--- src/rtl/fifo_drain_stream.sv ---
// Read-side drain stage: issues credit-limited FIFO reads, absorbs the one-cycle read
// latency in a 2-entry skid buffer and emits a framed valid/ready stream.
// Optional FIFO_DRAIN_STATS_EN adds word_cnt / stall statistics outputs.
module fifo_drain_stream #(
  parameter int FIFO_WIDTH = 32,
  parameter int PKT_LEN    = 4
) (
  input  logic                  clk,
  input  logic                  rst_n,
  input  logic                  enable,
  input  logic                  fifo_empty,
  input  logic [FIFO_WIDTH-1:0] fifo_data,
  output logic                  fifo_rd_en,
  output logic                  m_valid,
  input  logic                  m_ready,
  output logic [FIFO_WIDTH-1:0] m_data,
  output logic                  m_last
`ifdef FIFO_DRAIN_STATS_EN
  ,
  output logic [31:0]           word_cnt,
  output logic                  stall
`endif
);

  localparam logic [15:0] LAST_BEAT = 16'(PKT_LEN - 1);

  logic [1:0]            occ;
  logic                  vld_p1;
  logic                  head;
  logic                  tail;
  logic [FIFO_WIDTH-1:0] mem [2];
  logic [15:0]           beat;

  logic                  pop;
  logic                  issue;
  logic [1:0]            occ_nxt;
  logic [15:0]           beat_nxt;

  // Issue stage: a read is allowed only while buffer + in-flight stays within 2 slots
  always_comb begin
    pop      = m_valid & m_ready;
    issue    = rst_n & enable & ~fifo_empty &
               (({1'b0, occ} + {2'b0, vld_p1}) < (3'd2 + {2'b0, pop}));
    occ_nxt  = occ + {1'b0, vld_p1} - {1'b0, pop};
    beat_nxt = beat;
    if (pop) begin
      beat_nxt = (beat == LAST_BEAT) ? 16'd0 : beat + 16'd1;
    end
  end

  assign fifo_rd_en = issue;

  // Capture stage: FIFO word lands one edge after the read was accepted
  always_ff @(posedge clk or negedge rst_n) begin
    if (!rst_n) begin
      vld_p1  <= 1'b0;
      occ     <= 2'd0;
      head    <= 1'b0;
      tail    <= 1'b0;
      beat    <= 16'd0;
      m_valid <= 1'b0;
      m_last  <= 1'b0;
      m_data  <= '0;
    end else begin
      vld_p1  <= issue;
      occ     <= occ_nxt;
      tail    <= tail ^ vld_p1;
      head    <= head ^ pop;
      beat    <= beat_nxt;
      m_valid <= (occ_nxt != 2'd0);
      m_last  <= (occ_nxt != 2'd0) && (beat_nxt == LAST_BEAT);
      // The output register mirrors whichever entry becomes head after this edge
      if (vld_p1 && ((occ == 2'd0) || ((occ == 2'd1) && pop))) begin
        m_data <= fifo_data;
      end else if (pop && (occ == 2'd2)) begin
        m_data <= mem[~head];
      end
    end
  end

  always_ff @(posedge clk) begin
    if (vld_p1) begin
      mem[tail] <= fifo_data;
    end
  end

`ifdef FIFO_DRAIN_STATS_EN
  always_ff @(posedge clk or negedge rst_n) begin
    if (!rst_n) begin
      word_cnt <= 32'd0;
      stall    <= 1'b0;
    end else begin
      stall <= m_valid & ~m_ready;
      if (pop && (word_cnt != 32'hFFFF_FFFF)) begin
        word_cnt <= word_cnt + 32'd1;
      end
    end
  end
`endif

endmodule
--- config.mk ---
export PLATFORM = ihp-sg13g2
export DESIGN_NAME = fifo_drain_stream
export DESIGN_NICKNAME = d
export VERILOG_FILES = /design/src/rtl/fifo_drain_stream.sv
export SDC_FILE = /design/constraint.sdc
export NUM_CORES = 1
export LEC_CHECK = 0
export BUFFER_PORTS_ARGS = -buffer_cell sg13g2_buf_2
export CAP_MARGIN = 10
export CORE_ASPECT_RATIO = 0.7
export CORE_MARGIN = 22
export CORE_UTILIZATION = 45
export DETAILED_ROUTE_END_ITERATION = 6
export MAX_ROUTING_LAYER = Metal4
export PLACE_DENSITY = 0.76
export SETUP_SLACK_MARGIN = 0.3
export SLEW_MARGIN = 10
export SYNTH_ARGS = -nofsm -noshare
export SYNTH_HDL_FRONTEND = slang
export SYNTH_SLANG_ARGS = --single-unit
--- constraint.sdc ---
create_clock -name clk -period 1.3 [get_ports clk]
set_input_delay 0.065 -clock clk [delete_from_list [all_inputs] [get_ports clk]]
set_output_delay 0.065 -clock clk [all_outputs]
set_load 0.005 [all_outputs]
==> metrics.txt, run 1 <==
status finished, violations left; failing checks max-fanout violations; max_cap viols 0; Fillers 930; Final Hold Vio Count 0; Chip Width 218.9 microns; IO buf count 71; CP peak stage delay roughly 200 ps; most used cell, CP nor2_2; CTS Root Cell buf_8; Hold WC Path Type in2reg; routed wire length approximately 19 mm; critical path endpoint category primary output; Power, Total 16.31 mW; Core ar. 21130 sq um; layout cell share with drive strength beyond 1 27.46%; I/O pin total 72; via density per instance 5.396; Worst-path clk slew 20 ps; tapcell count 0; aggregate global routing overflow 0; GPL Wtd Cong 0.6467; # H-tree levels 5; row count 32; Critical Path, Cell by Cell nand2_2 > or2_1 > a21oi_2 > nor2_2 > nor2_2 > buf_2; Clock Skews 6.947 ps; WL/cell 25.13 microns; final worst-path cycle share 85.72%; HPWL Detailed about 13 mm; Hold WS a little over 70 ps; drt first pass iters 4; FF+latch count, synth 119; area leader, netlist dfrbpq_1; CP Max Fanout 4; Slew Limit Fails 0; Synth area leaders dfrbpq_1 60%, mux2_1 14%, nand2_1 5.4%, o21ai_1 4.7%, a21oi_1 2.5%; Cells after Synth about 460; via count 4106; post-synth top area share 60.48%; Leakage 583.6 nW; global-route wire length before repair 28.87 mm; Tmin final 1114 ps; Util after Layout approximately two thirds; Initial Utilization 45.61%; antenna cell count 0; CP top delay family simple AND/OR/NAND/NOR gates; Crit path buffers/inverters 1; CTS Buf Count 49; DR WL Metal3 8.044 mm; routed wl Metal4 around 220 microns; endpoints failing setup 0; synth unique cells 29; setup TNS 0 ps; FMAX roughly 900 MHz; DRC viols 0; measured slew at the worst slew-check pin 269.5 ps; antenna violations before repair 0; clock sinks 119; vias in the first global route 4403; Final ANT Viol Nets 0; Critical Path AT 1050 ps; Worst VDD drop between 10000 and 15000 uV; max-fanout violation count 1; RSZ-0062 raised after global routing yes; TritonCTS clock tree done; worst path required time 1240 ps; Metal2 wire length 10.86 mm; Slowest-stage cell, CP dfrbpq_2; worst skew pair latency between 300 and 400 ps; die height 166.5 microns; yosys warns 1; die area 36440 sq um; Mean Syn Cell Area 20.78 sq um; PwrDens 1162 nW/um^2; Mapped Area around 9600 sq um; Crit Path Class reg2out; Clock Tree Buf Depth 3; Startpoint Class flip-flop; largest net degree at the start of global routing 17; 1st-iter DRT viols 204; most frequent cells in the layout 104 x dfrbpq_1, 87 x buf_2, 73 x mux2_1; most common cell after layout, fill and taps aside dfrbpq_1; Seq/Total Area, Yosys 60.48%; Slew HR 89.25%; gr usage total 9.462%; Area Growth Syn to Fin 45.61%; Layout Nets a little under 800
-- path summary, 6_finish.rpt --
kind | start | cells past startpoint | endpoint | slack (ps)
max | m_valid | 6 | fifo_rd_en | 190
min | m_ready | 4 | beat[0] | 70
max reg2reg | m_valid | 8 | m_data[6] | 200
min reg2reg | beat[9] | 1 | beat[9] | 290
max in group asynchronous | rst_n | 4 | m_data[15] | 550
min in group asynchronous | rst_n | 2 | m_data[24] | 310
-- state kept, by name, indices dropped and copies added (netlist names) --
signal / cells
m_valid: 1
m_data: 32
beat: 16
vld_p1: 1
head: 1
m_last: 1
mem: 64
occ: 2
tail: 1
-- worst register-to-register path, stage delays in order, from the launching register on --
cell	delay, ps
dfrbpq_2	200
nand2_2	70
buf_2	90
nor3_2	140
buf_8	150
buf_1	90
a21oi_2	100
nand2_1	80
nand2_1	60
-- metrics by stage --
stage	worst slack, ps	area, sq um	cells
5_1_grt	97.08	14040	761
2_1_floorplan	199.9	10120	527
6_report	185.6	14040	761
3_5_place_dp	77.62	11030	629
4_1_cts	183.5	13410	743
3_3_place_gp	126.9	11030	629
-- final cells by class --
type	instances	area (sq um)	area share, %
Sequential cell	119	5857	41.73
Tie cell	64	464.5	3.309
Multi-Input combinational cell	313	3690	26.29
Clock inverter	9	48.99	0.3490
Clock buffer	49	1504	10.72
Inverter	2	10.89	0.07756
Timing Repair Buffer	205	2460	17.53
-- power by group --
group / internal, mW / total, mW / switching, mW
registers: 7.16 / 7.75 / 0.590
clock network: 3.66 / 5.09 / 1.43
logic: 2.04 / 3.48 / 1.44
-- kinds of logic (layout without fill, tap and decap cells) --
| kind of cell | count (synthesis) | after routing | synth area share (%) |
|---|---|---|---|
| other cells | 1 | 64 | 0.07529 |
| flops | 119 | 119 | 60.48 |
| xor+xnor | 20 | 20 | 3.012 |
| buf+inv | 31 | 265 | 2.579 |
| simple gates | 133 | 133 | 11.65 |
| mux | 74 | 74 | 13.95 |
| compound gates | 86 | 86 | 8.260 |
-- synth_stat cells (all sizes together) --
master	n
nand3	5
a21oi	27
a22oi	9
tiehi	1
nor4	3
nor2b	25
and4	1
or4	1
nor3	4
nand4	7
dfrbpq	119
nand3b	2
nand2	72
o21ai	50
buf	29
xor2	5
and3	1
xnor2	15
and2	3
nor2	6
mux2	74
inv	2
or2	1
nand2b	2
-- timing repair --
action / in CTS / in global routing
setup buffers: 20 / 18
endpoints found under the hold margin: 99 / 0
pin swaps: 3 / 32
gates resized for setup: 26 / 75
setup endpoints to repair: 83 / 69
hold buffers: 36 / 0
-- layer usage --
| metal | vias to the layer above | global-route usage (%) | part of all wire, % |
|---|---|---|---|
| Metal4 | 0 | 0 | 1.1 |
| Metal2 | 1833 | 17.23 | 57 |
| Metal1 | 2228 | - | - |
| Metal3 | 45 | 10.77 | 42 |
| Metal5 | - | - | 0 |
Note: power is estimated with default switching activity, not from simulation.
==> run 2: changes to the inputs <==
==> constraint.sdc (replaced) <==
create_clock -name clk -period 1.3 [get_ports clk]
set_input_delay 0.26 -clock clk [delete_from_list [all_inputs] [get_ports clk]]
set_output_delay 0.26 -clock clk [all_outputs]
set_load 0.005 [all_outputs]
==> run 2 against run 1 <==
  * The flow finishes with violations (max-fanout violations, negative setup slack)
  * Worst setup slack got worse by 210 ps
  * Die area did not move
  * Global-route usage rose by 0.10 points
  * Highest routed layer unchanged
==> metrics.txt, run 2 (synthesis results as in run 1) <==
worst path required time 1040 ps (-200 ps); PwrDens 1225 nW/um^2 (+5.4%); Leakage 616.9 nW (+5.7%); global-route wire length before repair 29.08 mm (+0.72%); GRT Max-Usage Layer Metal2; max_cap viols 0 (unchanged); Layout Nets 740 (-6.4%); Slew Limit Fails 0 (unchanged); 1st-iter DRT viols 174 (-15%); RSZ-0062 raised after global routing yes; failing checks max-fanout violations, negative setup slack; Slew HR 89.65% (+0.40 points); Tmin final 1324 ps (+209.7 ps); vias in the first global route 4207 (-4.5%); tapcell count 0 (unchanged); setup TNS -24.06 ps (-24.06 ps); Biggest register mem; max-fanout violation count 1 (unchanged); Metal2 capacity usage during global routing 17.28% (+0.048 points); measured slew at the worst slew-check pin 259.5 ps (-9.947 ps); aggregate global routing overflow 0 (unchanged); Chip Width 218.9 microns (unchanged); Initial Utilization 45.61% (unchanged); Startpoint Class flip-flop; worst r2r src m_valid; TritonCTS clock tree done; final worst-path cycle share 101.9% (+16 points); most frequent cells in the layout 115 x dfrbpq_1, 86 x buf_2, 73 x mux2_1; # H-tree levels 5 (unchanged); Core ar. 21130 sq um (unchanged); Setup WS pre-CTS 1.210 ps (-76.41 ps); Top Registers mem (64), m_data (32), beat (16); HPWL Detailed 13.09 mm (+0.59%); Clock Skews 5.899 ps (-1.048 ps); FMAX 755.3 MHz (-16%); status finished, violations left; worst skew pair latency 360 ps (about the same); gr usage total 9.565% (+0.10 points); endpoints failing setup 1 (+1); via count 4005 (-2.5%); die height 166.5 microns (unchanged); Largest register FFs 64 (unchanged); most common cell after layout, fill and taps aside dfrbpq_1; largest net degree at the start of global routing 17 (unchanged); Final Hold Vio Count 0 (unchanged); clock sinks 119 (unchanged); Worst-path clk slew 20 ps (about the same); CTS Buf Count 49 (unchanged); antenna violations before repair 0 (unchanged); antenna cell count 0 (unchanged); Layout Cells excl Fill 710 (-6.7%); Worst Hold Launch fifo_data[21]; critical path endpoint category primary output; row count 32 (unchanged); Area Growth Syn to Fin 36.67%; layout cell share with drive strength beyond 1 26.06% (-1.4 points); Crit Path Class reg2out; CTS Root Cell buf_8; worst setup path startpoint m_valid; Hold WC Path Type in2reg; Clock Tree Buf Depth 3 (unchanged); Metal3 usage 10.90% (+0.13 points); routed wire length 19.12 mm (about the same); drt first pass iters 4 (unchanged); WL/cell 26.94 microns (+7.2%); Critical Path AT 1060 ps (about the same); worst setup margin -24.06 ps (-209.7 ps); Worst VDD drop 12570 uV (-0.93%); die area 36440 sq um (unchanged); GR Metal4 Demand/Resource 0.1212% (+0.12 points); IO buf count 71 (unchanged); I/O pin total 72 (unchanged); via density per instance 5.641 (+4.5%); GPL Wtd Cong 0.6420 (-0.73%); DRC viols 0 (unchanged); Final ANT Viol Nets 0 (unchanged); Fillers 994 (+6.9%); CP Max Fanout 4 (unchanged); placed instance count 623 (-0.95%)
-- run 2: changes by cell type in the layout (fill, tap and decap cells not counted), sizes merged --
cell | before | now
dlygate4sd3 | 36 | 0
buf | 218 | 203
-- run 2: final timing paths --
path                         endpoint  slack [ps]  cells past startpoint
max in group asynchronous  m_data[27]         650                      3
max reg2reg                    occ[1]          30                     13
max                        fifo_rd_en         -20                      7
min in group asynchronous     beat[7]         130                      1
min                        m_data[21]          70                      3
min reg2reg                 m_data[1]         290                      2
-- run 2: cell type report --
cell class	instances	area (sq um)	area share, %
Clock buffer	49	1504	11.42
Clock inverter	9	48.99	0.3718
Inverter	2	10.89	0.08263
Multi-Input combinational cell	313	3647	27.68
Sequential cell	119	5837	44.31
Tie cell	64	464.5	3.526
Timing Repair Buffer	154	1662	12.62
-- run 2: metal layers --
metal	part of all wire, %	wire [microns]	vias to the layer above
Metal3	43	8167	78
Metal5	0	0	-
Metal4	2.3	432	0
Metal1	-	-	2120
Metal2	55	10520	1807
-- run 2: repair_timing --
action / in CTS / in global routing
setup buffers: 16 / 13
endpoints found under the setup margin: 88 / 79
cloned: 0 / 0
hold buffers: 0 / 0
resized for setup: 35 / 37
pin swaps: 8 / 8
-- run 2: power by group --
group | switching, mW | internal [mW]
Sequential | 0.629 | 7.15
Combinational | 1.36 | 1.91
Clock | 1.43 | 3.66
Total | 3.41 | 12.7
-- run 2: through the flow --
stage / cell area (sq um) / utilization [%] / power (mW) / hold WS [ps]
after floorplan: 10220 / - / 9.540 / 258.9
after detailed placement: 10990 / 52.01 / 10.61 / 280.5
after global placement: 10990 / 52.01 / 10.46 / 268.5
after CTS: 12840 / 60.73 / 15.95 / 53.60
final: 13170 / 62.34 / 16.13 / 74.47
after global routing: 13170 / 62.34 / 16.80 / 50.87
-- run 2: critical path, stage by stage, from the launching register on --
cell	delay (ps)
dfrbpq_2	180
nand2_2	50
buf_8	80
or2_1	120
a21oi_2	90
nor2_2	50
nor2_2	50
buf_2	80
==> run 3: changes to the inputs <==
- clock period: 1.3 -> 1.4 ns (I/O delays scaled with it)
==> run 3 against run 2 <==
  * The run ends with max-fanout violations unresolved
  * Register-to-register slack improved by 30 ps
  * Clock-buffer cell count unchanged
  * Worst hold slack gained 16 ps
  * Non-clock buffer count is the same
  * Highest routed layer unchanged
==> metrics.txt, run 3 (synthesis results as in run 1) <==
tapcell count 0 (unchanged); footprint of the multi-input gates 3683 sq um (+1.0%); Biggest register mem; Worst-path clk slew 20 ps (about the same); Worst VDD drop 12290 uV (-2.2%); I/O pin total 72 (unchanged); CP Max Fanout 3 (-1); DR WL Metal3 8.078 mm (-1.1%); measured slew at the worst slew-check pin 265.3 ps (+5.727 ps); failing checks max-fanout violations; Layout Nets 740 (unchanged); FMAX 732.5 MHz; Critical Path AT 1090 ps (+30 ps); row count 32 (unchanged); Initial Utilization 45.61% (unchanged); final worst-path cycle share 97.52%; Slowest-stage cell, CP dfrbpq_2; CTS Root Cell buf_8; Metal2 wire length 10.08 mm (-4.2%); Final Hold Vio Count 0 (unchanged); Core ar. 21130 sq um (unchanged); max_cap viols 0 (unchanged); Critical Path, Cell by Cell nand2_2 > buf_8 > or2_1 > a21oi_2 > nor2_2 > nor2_2 > buf_2; 1st-iter DRT viols 183 (+5.2%); GPL Wtd Cong 0.6569 (+2.3%); routed wl Metal4 316 microns (-27%); Leakage 607.5 nW (-1.5%); Clock Skews 6.041 ps (+0.1425 ps); Slew Limit Fails 0 (unchanged); die area 36440 sq um (unchanged); most used cell, CP nor2_2; status finished, violations left; gr usage total 9.543% (-0.022 points); antenna violations before repair 0 (unchanged); Clock Tree Buf Depth 3 (unchanged); worst skew pair latency 370 ps (about the same); vias in the first global route 4243 (+0.86%); Hold-fix buffers, CTS 0 (unchanged); Slew HR 89.42% (-0.23 points); worst setup margin 34.78 ps (+58.84 ps); CP peak stage delay 180 ps (about the same); # H-tree levels 5 (unchanged); most common cell after layout, fill and taps aside dfrbpq_1; IO buf count 71 (unchanged); Sequential Area 5831 sq um (about the same); via count 4012 (+0.17%); Hold WC Path Type in2reg; global-route wire length before repair 28.81 mm (-0.94%); RSZ-0062 raised after global routing yes; Top Registers mem (64), m_data (32), beat (16); TritonCTS clock tree done; clock sinks 119 (unchanged); endpoints failing setup 0 (-1); last element of the critical path fifo_rd_en; Tmin final 1365 ps; worst r2r src m_valid; drt first pass iters 4 (unchanged); DRC viols 0 (unchanged); die height 166.5 microns (unchanged); aggregate global routing overflow 0 (unchanged); Final ANT Viol Nets 0 (unchanged); Power, Total 15.13 mW (-6.2%); most frequent cells in the layout 118 x dfrbpq_1, 86 x buf_2, 73 x mux2_1; largest net degree at the start of global routing 17 (unchanged); Chip Width 218.9 microns (unchanged); CTS Buf Count 49 (unchanged); R2R depth 14 (+1); WL/cell 26.03 microns (-3.4%); PwrDens 1122 nW/um^2 (-8.4%); Util after Layout 63.77% (+1.4 points); Highest Signal Layer Metal4; critical path endpoint category primary output; antenna cell count 0 (unchanged); Hold WS 90.24 ps (+15.76 ps); Largest register FFs 64 (unchanged); Fillers 966 (-2.8%); setup TNS 0 ps (+24.06 ps); Crit Path Class reg2out; max-fanout violation count 1 (unchanged); worst path required time 1120 ps (+80 ps); via density per instance 5.651 (+0.17%); HPWL Detailed 13.03 mm (-0.46%); layout cell share with drive strength beyond 1 28.73% (+2.7 points); worst setup path startpoint m_valid; Area Growth Syn to Fin 39.81%; Startpoint Class flip-flop; Setup WS pre-CTS -18.57 ps (-19.78 ps); capture point of the worst reg-to-reg path m_data[30]; Register-to-Register Setup Slack 60 ps (+30 ps); routed wire length 18.48 mm (-3.4%)
==> run 3: cell count changes in the layout (fill, tap and decap cells not counted), moves of 3 or more <==
| cell | before | now |
|---|---|---|
| buf_1 | 46 | 36 |
| buf_16 | 19 | 24 |
| buf_8 | 48 | 53 |
| dfrbpq_1 | 115 | 118 |
| dfrbpq_2 | 4 | 1 |
| nand2_1 | 60 | 47 |
| nand2_2 | 12 | 25 |
==> run 3: what timing repair did <==
| action | CTS | global route |
|---|---|---|
| cloned | 0 | 0 |
| endpoints found under the setup margin | 42 | 53 |
| pin swaps | 14 | 26 |
| setup buffers | 14 | 12 |
| resized for setup | 42 | 41 |
==> run 3: critical path, delay by kind of cell, from the launching register on <==
kind                   cells  cell delay [ps]
AO/OA/AOI/OAI              1               80
buffers and inverters      2              170
flip-flops                 1              180
AND/OR/NAND/NOR            4              280
==> run 3: worst min path at each step <==
stage	start	to	slack [ps]	cells after the start
3_3_place_gp	tail	tail	270	1
5_1_grt	fifo_data[13]	m_data[13]	60	3
4_1_cts	enable	vld_p1	70	3
6_report	fifo_data[15]	m_data[15]	90	3
3_5_place_dp	tail	tail	280	1
2_1_floorplan	tail	tail	260	1
==> run 3: per-stage QoR <==
| step | cells | cell area, sq um |
|---|---|---|
| after floorplan | 527 | 10110 |
| after CTS | 698 | 13070 |
| final | 710 | 13480 |
| after detailed placement | 626 | 11120 |
| after global placement | 624 | 11110 |
| after global routing | 710 | 13480 |
==> run 3: per-layer routing <==
layer	global-route usage, %	up-vias
Metal1	-	2136
Metal2	17.33	1814
Metal3	10.90	62
Metal4	0	0
Metal5	-	-
==> run 3: final cells by class <==
| cell class | count | area share (%) |
|---|---|---|
| Inverter | 2 | 0.08078 |
| Clock buffer | 49 | 11.16 |
| Multi-Input combinational cell | 313 | 27.33 |
| Tie cell | 64 | 3.446 |
| Timing Repair Buffer | 154 | 14.35 |
| Clock inverter | 9 | 0.3635 |
| Sequential cell | 119 | 43.27 |
==> run 3: where the power goes <==
group	switching (mW)	internal [mW]
registers	0.555	6.63
clock network	1.32	3.40
logic	1.30	1.92
total	3.17	12.0
